[config.mk]
export PLATFORM = ihp-sg13g2
export DESIGN_NAME = perf_counter_copy_arbiter_flat
export DESIGN_NICKNAME = d
export VERILOG_FILES = /design/src/rtl/perf_counter_copy_arbiter_pkg.sv /design/src/rtl/perf_counter_copy_arbiter_if.sv /design/src/rtl/perf_counter_copy_arbiter_divider.sv /design/src/rtl/perf_counter_copy_arbiter.sv /design/src/flat_wrapper.sv
export SDC_FILE = /design/constraint.sdc
export NUM_CORES = 1
export LEC_CHECK = 0
export BUFFER_PORTS_ARGS = -buffer_cell sg13g2_buf_4
export CORE_UTILIZATION = 41
export DETAILED_ROUTE_END_ITERATION = 12
export MAX_ROUTING_LAYER = Metal4
export PLACE_DENSITY = 0.71
export REMOVE_ABC_BUFFERS = 1
export SYNTH_ARGS = -nofsm -noshare
export SYNTH_HDL_FRONTEND = slang
export SYNTH_SLANG_ARGS = --single-unit
[constraint.sdc]
create_clock -name i_bus_clk -period 4.4 [get_ports i_bus_clk]
set_clock_uncertainty 0.15 [all_clocks]
set_input_delay 0.22 -clock i_bus_clk [delete_from_list [all_inputs] [get_ports i_bus_clk]]
set_output_delay 0.22 -clock i_bus_clk [all_outputs]
set_load 0.05 [all_outputs]
[src/rtl/perf_counter_copy_arbiter_pkg.sv]
// Shared definitions for the perf-counter copy arbiter: FSM encoding,
// requester indices, count widths and the round-robin pick helper.
package perf_mon_pkg;

  localparam int PROG_CNT_W  = 10;
  localparam int READ_CNT_W  = 12;
  localparam int ERASE_CNT_W = 10;
  localparam int REQ_CNT_W   = 12;

  localparam logic [1:0] SEL_PROG  = 2'd0;
  localparam logic [1:0] SEL_READ  = 2'd1;
  localparam logic [1:0] SEL_ERASE = 2'd2;

  typedef enum logic [2:0] {
    ST_IDLE      = 3'd0,
    ST_CAPTURE   = 3'd1,
    ST_DIV       = 3'd2,
    ST_PRESENT   = 3'd3,
    ST_CMPLT     = 3'd4,
    ST_DROP_WAIT = 3'd5
  } state_e;

  function automatic logic [1:0] rr_next(input logic [1:0] idx);
    return (idx >= 2'd2) ? 2'd0 : 2'(idx + 2'd1);
  endfunction

  // First asserted requester at or after ptr, in prog/read/erase order.
  function automatic logic [1:0] rr_pick(input logic [3:0] req, input logic [1:0] ptr);
    logic [1:0] idx;
    logic       found;
    rr_pick = ptr;
    idx     = ptr;
    found   = 1'b0;
    for (int k = 0; k < 3; k++) begin
      if (!found && req[idx]) begin
        rr_pick = idx;
        found   = 1'b1;
      end
      idx = rr_next(idx);
    end
  endfunction

endpackage

[src/rtl/perf_counter_copy_arbiter_if.sv]
// Snapshot bus between the arbiter (master) and the register bus (slave).
// o_snap_avg exists only when PERF_AVG_DIV_EN is defined.
interface perf_counter_copy_arbiter_if #(
  parameter int SLV_DATA_WD = 32
);
  // Handshake: the snapshot is offered while o_snap_valid=1 and held stable;
  // a cycle with o_snap_valid=1 and i_snap_ack=1 consumes it. Ack is ignored otherwise.
  logic                   o_snap_valid;
  logic [1:0]             o_snap_sel;
  logic [SLV_DATA_WD-1:0] o_snap_sum;
  logic [11:0]            o_snap_req_cnt;
`ifdef PERF_AVG_DIV_EN
  logic [SLV_DATA_WD-1:0] o_snap_avg;
`endif
  logic                   i_snap_ack;

  modport master (
    output o_snap_valid, o_snap_sel, o_snap_sum, o_snap_req_cnt,
`ifdef PERF_AVG_DIV_EN
    output o_snap_avg,
`endif
    input  i_snap_ack
  );

  modport slave (
    input  o_snap_valid, o_snap_sel, o_snap_sum, o_snap_req_cnt,
`ifdef PERF_AVG_DIV_EN
    input  o_snap_avg,
`endif
    output i_snap_ack
  );

endinterface

[src/rtl/perf_counter_copy_arbiter_divider.sv]
// perf_avg_divider: restoring divider, one quotient bit per cycle, W cycles per
// divide. o_done is high in the cycle whose edge writes the final quotient.
module perf_avg_divider #(
  parameter int W  = 32,
  parameter int DW = 12
) (
  input  logic          clk,
  input  logic          rst,
  input  logic          i_start,
  input  logic [W-1:0]  i_dividend,
  input  logic [DW-1:0] i_divisor,
  output logic          o_done,
  output logic [W-1:0]  o_quotient
);
  localparam int CW = $clog2(W + 1);

  logic          busy_q, busy_d;
  logic [CW-1:0] cnt_q, cnt_d;
  logic [W-1:0]  rem_q, rem_d;
  logic [W-1:0]  quo_q, quo_d;
  logic [W-1:0]  dvsr_q, dvsr_d;
  logic          zero_q, zero_d;
  logic [W-1:0]  result_q, result_d;

  logic [W:0]    shifted;
  logic [W:0]    diff;
  logic          take;
  logic [W-1:0]  rem_step;
  logic [W-1:0]  quo_step;

  always_comb begin
    shifted  = {rem_q, quo_q[W-1]};
    diff     = shifted - {1'b0, dvsr_q};
    take     = (shifted >= {1'b0, dvsr_q});
    rem_step = take ? diff[W-1:0] : shifted[W-1:0];
    quo_step = {quo_q[W-2:0], take};
  end

  always_comb begin
    busy_d   = busy_q;
    cnt_d    = cnt_q;
    rem_d    = rem_q;
    quo_d    = quo_q;
    dvsr_d   = dvsr_q;
    zero_d   = zero_q;
    result_d = result_q;
    if (i_start) begin
      busy_d = 1'b1;
      cnt_d  = CW'(W);
      rem_d  = '0;
      quo_d  = i_dividend;
      dvsr_d = {{(W-DW){1'b0}}, i_divisor};
      zero_d = (i_divisor == '0);
    end else if (busy_q) begin
      rem_d = rem_step;
      quo_d = quo_step;
      cnt_d = cnt_q - CW'(1);
      if (cnt_q == CW'(1)) begin
        busy_d   = 1'b0;
        // Divide-by-zero reports 0 rather than the all-ones restoring result.
        result_d = zero_q ? '0 : quo_step;
      end
    end
  end

  always_ff @(posedge clk or posedge rst) begin
    if (rst) begin
      busy_q   <= 1'b0;
      cnt_q    <= '0;
      rem_q    <= '0;
      quo_q    <= '0;
      dvsr_q   <= '0;
      zero_q   <= 1'b0;
      result_q <= '0;
    end else begin
      busy_q   <= busy_d;
      cnt_q    <= cnt_d;
      rem_q    <= rem_d;
      quo_q    <= quo_d;
      dvsr_q   <= dvsr_d;
      zero_q   <= zero_d;
      result_q <= result_d;
    end
  end

  assign o_done     = busy_q && (cnt_q == CW'(1));
  assign o_quotient = result_q;

endmodule

[src/rtl/perf_counter_copy_arbiter.sv]
// Round-robin copy-out arbiter for the prog/read/erase perf counters.
// Define PERF_AVG_DIV_EN to add the DIV state and the sum/req_cnt average.
module perf_counter_copy_arbiter
  import perf_mon_pkg::*;
#(
  parameter int         SLV_DATA_WD = 32,
  parameter logic [1:0] RR_INIT     = 2'd0
) (
  input  logic                   i_bus_clk,
  input  logic                   i_bus_rst,
  input  logic                   i_prog_ready,
  input  logic                   i_read_ready,
  input  logic                   i_erase_ready,
  input  logic [SLV_DATA_WD-1:0] i_prog_cnt,
  input  logic [SLV_DATA_WD-1:0] i_read_cnt,
  input  logic [SLV_DATA_WD-1:0] i_erase_cnt,
  input  logic [PROG_CNT_W-1:0]  i_prog_req_cnt,
  input  logic [READ_CNT_W-1:0]  i_read_req_cnt,
  input  logic [ERASE_CNT_W-1:0] i_erase_req_cnt,
  output logic                   o_prog_cp_cmplt,
  output logic                   o_read_cp_cmplt,
  output logic                   o_erase_cp_cmplt,
  output logic                   o_busy,
  output state_e                 o_dbg_state,
  perf_counter_copy_arbiter_if.master snap
);

  state_e                 state_q, state_d;
  logic [1:0]             ptr_q, ptr_d;
  logic [1:0]             sel_q, sel_d;
  logic                   valid_q, valid_d;
  logic [SLV_DATA_WD-1:0] sum_q, sum_d;
  logic [REQ_CNT_W-1:0]   req_q, req_d;
  logic [2:0]             cmplt_q, cmplt_d;

  logic [3:0]             ready_vec;
  logic [1:0]             grant;
  logic [SLV_DATA_WD-1:0] cap_sum;
  logic [REQ_CNT_W-1:0]   cap_req;
  logic                   div_done;

  assign ready_vec = {1'b0, i_erase_ready, i_read_ready, i_prog_ready};
  assign grant     = rr_pick(ready_vec, ptr_q);

  always_comb begin
    cap_sum = sum_q;
    cap_req = req_q;
    case (sel_q)
      SEL_PROG:  begin cap_sum = i_prog_cnt;  cap_req = {2'b00, i_prog_req_cnt};  end
      SEL_READ:  begin cap_sum = i_read_cnt;  cap_req = i_read_req_cnt;           end
      SEL_ERASE: begin cap_sum = i_erase_cnt; cap_req = {2'b00, i_erase_req_cnt}; end
      default:   ;
    endcase
  end

`ifdef PERF_AVG_DIV_EN
  logic [SLV_DATA_WD-1:0] avg;

  perf_avg_divider #(
    .W  (SLV_DATA_WD),
    .DW (REQ_CNT_W)
  ) u_div (
    .clk        (i_bus_clk),
    .rst        (i_bus_rst),
    .i_start    (state_q == ST_CAPTURE),
    .i_dividend (cap_sum),
    .i_divisor  (cap_req),
    .o_done     (div_done),
    .o_quotient (avg)
  );

  assign snap.o_snap_avg = avg;
`else
  assign div_done = 1'b0;
`endif

  always_comb begin
    state_d = state_q;
    ptr_d   = ptr_q;
    sel_d   = sel_q;
    valid_d = valid_q;
    sum_d   = sum_q;
    req_d   = req_q;
    cmplt_d = '0;
    case (state_q)
      ST_IDLE: begin
        if (|ready_vec) begin
          sel_d   = grant;
          ptr_d   = rr_next(grant);
          state_d = ST_CAPTURE;
        end
      end
      ST_CAPTURE: begin
        sum_d = cap_sum;
        req_d = cap_req;
`ifdef PERF_AVG_DIV_EN
        state_d = ST_DIV;
`else
        state_d = ST_PRESENT;
        valid_d = 1'b1;
`endif
      end
      ST_DIV: begin
        if (div_done) begin
          state_d = ST_PRESENT;
          valid_d = 1'b1;
        end
      end
      ST_PRESENT: begin
        if (snap.i_snap_ack) begin
          valid_d = 1'b0;
          cmplt_d = 3'(3'b001 << sel_q);
          state_d = ST_CMPLT;
        end
      end
      ST_CMPLT: state_d = ST_DROP_WAIT;
      // Hold here until the granted counter drops ready so one copy is never granted twice.
      ST_DROP_WAIT: begin
        if (!ready_vec[sel_q]) state_d = ST_IDLE;
      end
      default: begin
        state_d = ST_IDLE;
        valid_d = 1'b0;
      end
    endcase
  end

  always_ff @(posedge i_bus_clk or posedge i_bus_rst) begin
    if (i_bus_rst) begin
      state_q <= ST_IDLE;
      ptr_q   <= RR_INIT;
      sel_q   <= '0;
      valid_q <= 1'b0;
      sum_q   <= '0;
      req_q   <= '0;
      cmplt_q <= '0;
    end else begin
      state_q <= state_d;
      ptr_q   <= ptr_d;
      sel_q   <= sel_d;
      valid_q <= valid_d;
      sum_q   <= sum_d;
      req_q   <= req_d;
      cmplt_q <= cmplt_d;
    end
  end

  assign snap.o_snap_valid   = valid_q;
  assign snap.o_snap_sel     = sel_q;
  assign snap.o_snap_sum     = sum_q;
  assign snap.o_snap_req_cnt = req_q;

  assign o_prog_cp_cmplt  = cmplt_q[0];
  assign o_read_cp_cmplt  = cmplt_q[1];
  assign o_erase_cp_cmplt = cmplt_q[2];
  assign o_busy           = (state_q != ST_IDLE);
  assign o_dbg_state      = state_q;

endmodule

[src/flat_wrapper.sv]
// flat-port wrapper written by rule: the top's interface ports become plain ports
module perf_counter_copy_arbiter_flat import perf_mon_pkg::*;
#(
  parameter int         SLV_DATA_WD = 32,
  parameter logic [1:0] RR_INIT     = 2'd0
)
  (i_bus_clk, i_bus_rst, i_prog_ready, i_read_ready, i_erase_ready, i_prog_cnt, i_read_cnt, i_erase_cnt, i_prog_req_cnt, i_read_req_cnt, i_erase_req_cnt, o_prog_cp_cmplt, o_read_cp_cmplt, o_erase_cp_cmplt, o_busy, o_dbg_state, snap_o_snap_valid, snap_o_snap_sel, snap_o_snap_sum, snap_o_snap_req_cnt, snap_i_snap_ack);
  perf_counter_copy_arbiter_if #(.SLV_DATA_WD(SLV_DATA_WD)) snap_i ();
  input  logic i_bus_clk;
  input  logic i_bus_rst;
  input  logic i_prog_ready;
  input  logic i_read_ready;
  input  logic i_erase_ready;
  input  logic [SLV_DATA_WD-1:0] i_prog_cnt;
  input  logic [SLV_DATA_WD-1:0] i_read_cnt;
  input  logic [SLV_DATA_WD-1:0] i_erase_cnt;
  input  logic [PROG_CNT_W-1:0] i_prog_req_cnt;
  input  logic [READ_CNT_W-1:0] i_read_req_cnt;
  input  logic [ERASE_CNT_W-1:0] i_erase_req_cnt;
  output logic o_prog_cp_cmplt;
  output logic o_read_cp_cmplt;
  output logic o_erase_cp_cmplt;
  output logic o_busy;
  output state_e o_dbg_state;
  output wire logic [$bits(snap_i.o_snap_valid)-1:0] snap_o_snap_valid;
  output wire logic [$bits(snap_i.o_snap_sel)-1:0] snap_o_snap_sel;
  output wire logic [$bits(snap_i.o_snap_sum)-1:0] snap_o_snap_sum;
  output wire logic [$bits(snap_i.o_snap_req_cnt)-1:0] snap_o_snap_req_cnt;
  input wire logic [$bits(snap_i.i_snap_ack)-1:0] snap_i_snap_ack;
  assign snap_o_snap_valid = snap_i.o_snap_valid;
  assign snap_o_snap_sel = snap_i.o_snap_sel;
  assign snap_o_snap_sum = snap_i.o_snap_sum;
  assign snap_o_snap_req_cnt = snap_i.o_snap_req_cnt;
  assign snap_i.i_snap_ack = snap_i_snap_ack;
  perf_counter_copy_arbiter #(.SLV_DATA_WD(SLV_DATA_WD), .RR_INIT(RR_INIT)) u_core (.i_bus_clk(i_bus_clk), .i_bus_rst(i_bus_rst), .i_prog_ready(i_prog_ready), .i_read_ready(i_read_ready), .i_erase_ready(i_erase_ready), .i_prog_cnt(i_prog_cnt), .i_read_cnt(i_read_cnt), .i_erase_cnt(i_erase_cnt), .i_prog_req_cnt(i_prog_req_cnt), .i_read_req_cnt(i_read_req_cnt), .i_erase_req_cnt(i_erase_req_cnt), .o_prog_cp_cmplt(o_prog_cp_cmplt), .o_read_cp_cmplt(o_read_cp_cmplt), .o_erase_cp_cmplt(o_erase_cp_cmplt), .o_busy(o_busy), .o_dbg_state(o_dbg_state), .snap(snap_i));
endmodule
==> results_dict.tcl <==
set metrics [dict create \
    p_seq_share_pct 67.9 \
    numCtsBuffers 9 \
    synthesis.area_um2 5600 \
    die_w_um 152 \
    p_sw_share_pct 15.4 \
    min_path_type "input port to flip-flop" \
    worstMarginPinSlew_ps 231 \
    start_util_pct 42.5 \
    grt-ovfl-total 0 \
    endpoint_kind "flip-flop" \
    cts_hold_buffers 0 \
    postCtsSetupBuffers 0 \
    grt_pass1_wl_mm 24.1 \
    clockBufferDepth 2 \
    cp.required_ps 4360 \
    clockPowerShare_pct 19.1 \
    cellLeakagePower_nw 369 \
    cp_data_arrival_time_ps 1720 \
    synth_seq_cells 55 \
    finalSetupViolCount 0 \
    port-buffer-count 187 \
    drv_cap 0 \
    pwr-share-comb_pct 12.9 \
    num-nets-final 694 \
    drv_fanout 0 \
    startpoint_type "flip-flop" \
    switchingPower_uw 140 \
    rsz0062_at_grt "no" \
    ys_types 25 \
    holdWs_ps 36.8 \
    vias_per_cell 5.67 \
    num_io_pins 188 \
    fin_setup_tns_ps 0 \
    p_per_area_nw_per_um2 108 \
    fp.dieH_um 152 \
    cp_max_fo 8 \
    gp_congestion 0.790 \
    post_cts_resized 0 \
    drc_errors 0 \
    cts_tree "built" \
    cts-root-buf "buf_4" \
    postLayoutCoreUtil_pct 63.8 \
    area_growth_pct 50.1 \
    taps 0 \
    yosysWarnings 1 \
    final_hold_viol_count 0 \
    drtAntennaViolNets 0 \
    diodes 0 \
    core-area_um2 13200 \
    drive_gt1_share_pct 36.3 \
    synth.avg_cell_area_um2 16.2 \
    clkTransAtPathRegs_ps 50 \
    hpwlAfterDp_mm 13.6 \
    setup_slack_ps 2640 \
    antenna_found_initial 0 \
    grt.total_usage_pct 12.8 \
    synthesis.instances 345 \
    totalWireLength_mm 15.5 \
    status "finished, final reports clean" \
    grt_pass1_vias 3517 \
    fill_cells 683 \
    grt_max_degree 9 \
    worst-setup-path-type "flip-flop to flip-flop" \
    p_total_uw 907 \
    place_ws_ps 2660 \
    fin_crit_ps 1760 \
    peakVddDrop_v 0.00334 \
    synth.yosys.seq_area_share_pct 48.1 \
    final_cells 559 \
    relSlewSlack_pct 90.8 \
    slew_violations 0 \
    drtIter0Drc 127 \
    wirelength_metal2_mm 7.45 \
    synth_top_flop_cell "dfrbpq_1" \
    metal4WireLength_um 150 \
    post_drt_wl_per_cell_um 27.8 \
    fin_crit_sh_pct 40.0 \
    clock_latency_ps 230 \
    vias 3171 \
    p_int_uw 766 \
    drtPass1Iterations 4 \
    max_freq_mhz 569 \
    clock_sinks 55 \
    numPlacedInstances 549 \
    fin_area_um2 8400 \
    rows 30 \
    ff2ff_setup_slack_ps 2640 \
    htreeDepth 3 \
    wl_metal3_mm 7.94 \
    die_area_um2 23100 \
    placed_area_um2 8270 \
]
## registers in the layout, summed over array words and instances, names as in the netlist
register and flops:
u_core.cmplt_q 3, u_core.snap.o_snap_valid 1, u_core.snap.o_snap_sel 2, u_core.o_dbg_state 3
u_core.snap.o_snap_sum 32, u_core.ptr_q 2, u_core.snap.o_snap_req_cnt 12
## synthesized netlist by cell type (3+ instances only)
| library cell | n | share of area, % |
|---|---|---|
| or2_1 | 8 | 1.3 |
| and2_1 | 38 | 6.2 |
| nor2b_2 | 3 | 0.68 |
| a221oi_1 | 45 | 12 |
| nor3_1 | 4 | 0.65 |
| nand2b_1 | 14 | 2.3 |
| a22oi_1 | 5 | 0.97 |
| dfrbpq_1 | 55 | 48 |
| nor2b_1 | 9 | 1.5 |
| nand2_1 | 43 | 5.6 |
| o21ai_1 | 62 | 10 |
| buf_8 | 8 | 3.4 |
| inv_1 | 11 | 1.1 |
| buf_1 | 16 | 2.1 |
| nor2_1 | 11 | 1.4 |
## kinds of logic after synthesis
family                 after synthesis  share of synthesized area [%]
and+or+nand+nor                    138                           21.2
buffers and inverters               37                           7.49
AOI/OAI and AO/OA                  115                           23.2
DFF                                 55                           48.1
## worst max-delay path, cell delays in order (launching register included)
cell and delay [ps]:
dfrbpq_1 260, buf_1 200, nor2b_2 200, nor2_2 50, buf_1 170, buf_1 180, buf_1 190, a221oi_1 180
o21ai_1 80
## final cells by class
cell class	instances	area [um^2]	share of cell area, %
clock buffer	9	131	1.55
inverter	11	59.9	0.713
sequential	55	2690	32.1
multi-input combinational	253	2490	29.6
timing repair buffer	230	3030	36.0
clock inverter	1	5.44	0.0648
## placed cells by master, fill, tap and decap left out, types with 2 or more instances in the layout
cell	count
buf_4	196
o21ai_1	62
dfrbpq_1	55
a221oi_1	45
nand2_1	43
buf_1	43
and2_1	38
nand2b_1	14
inv_1	12
nor2_1	11
nor2b_1	9
or2_1	8
a22oi_1	5
nor3_1	4
nor2b_2	3
nand3_1	2
nor2_2	2
a21oi_1	2
## per-layer routing
layer   vias up  GRT usage, %  part of all wire (%)
Metal1     1709             -                     -
Metal2     1436          20.9                    48
Metal3       26          16.3                    51
Metal4        0             0                  0.97
Metal5        -             -                     0
## power groups by stage
stage	combinational (mW)	sequential [mW]	clock (mW)
2_1_floorplan	0.0355	0.625	0
3_3_place_gp	0.116	0.623	0
3_5_place_dp	0.117	0.624	0
4_1_cts	0.117	0.616	0.179
5_1_grt	0.127	0.615	0.198
6_report	0.117	0.616	0.174
## path summary, 6_finish.rpt
kind,start,cells after the start,endpoint
max,u_core.snap.o_snap_sel[1],8,u_core.snap.o_snap_sum[16]
min,i_read_ready,3,u_core.ptr_q[1]
max reg2reg,u_core.snap.o_snap_sel[1],8,u_core.snap.o_snap_sum[16]
min reg2reg,u_core.snap.o_snap_sum[8],2,u_core.snap.o_snap_sum[8]
max in group asynchronous,i_bus_rst,5,u_core.snap.o_snap_sum[12]
min in group asynchronous,i_bus_rst,2,u_core.cmplt_q[1]
(Power assumes the default switching activity.)
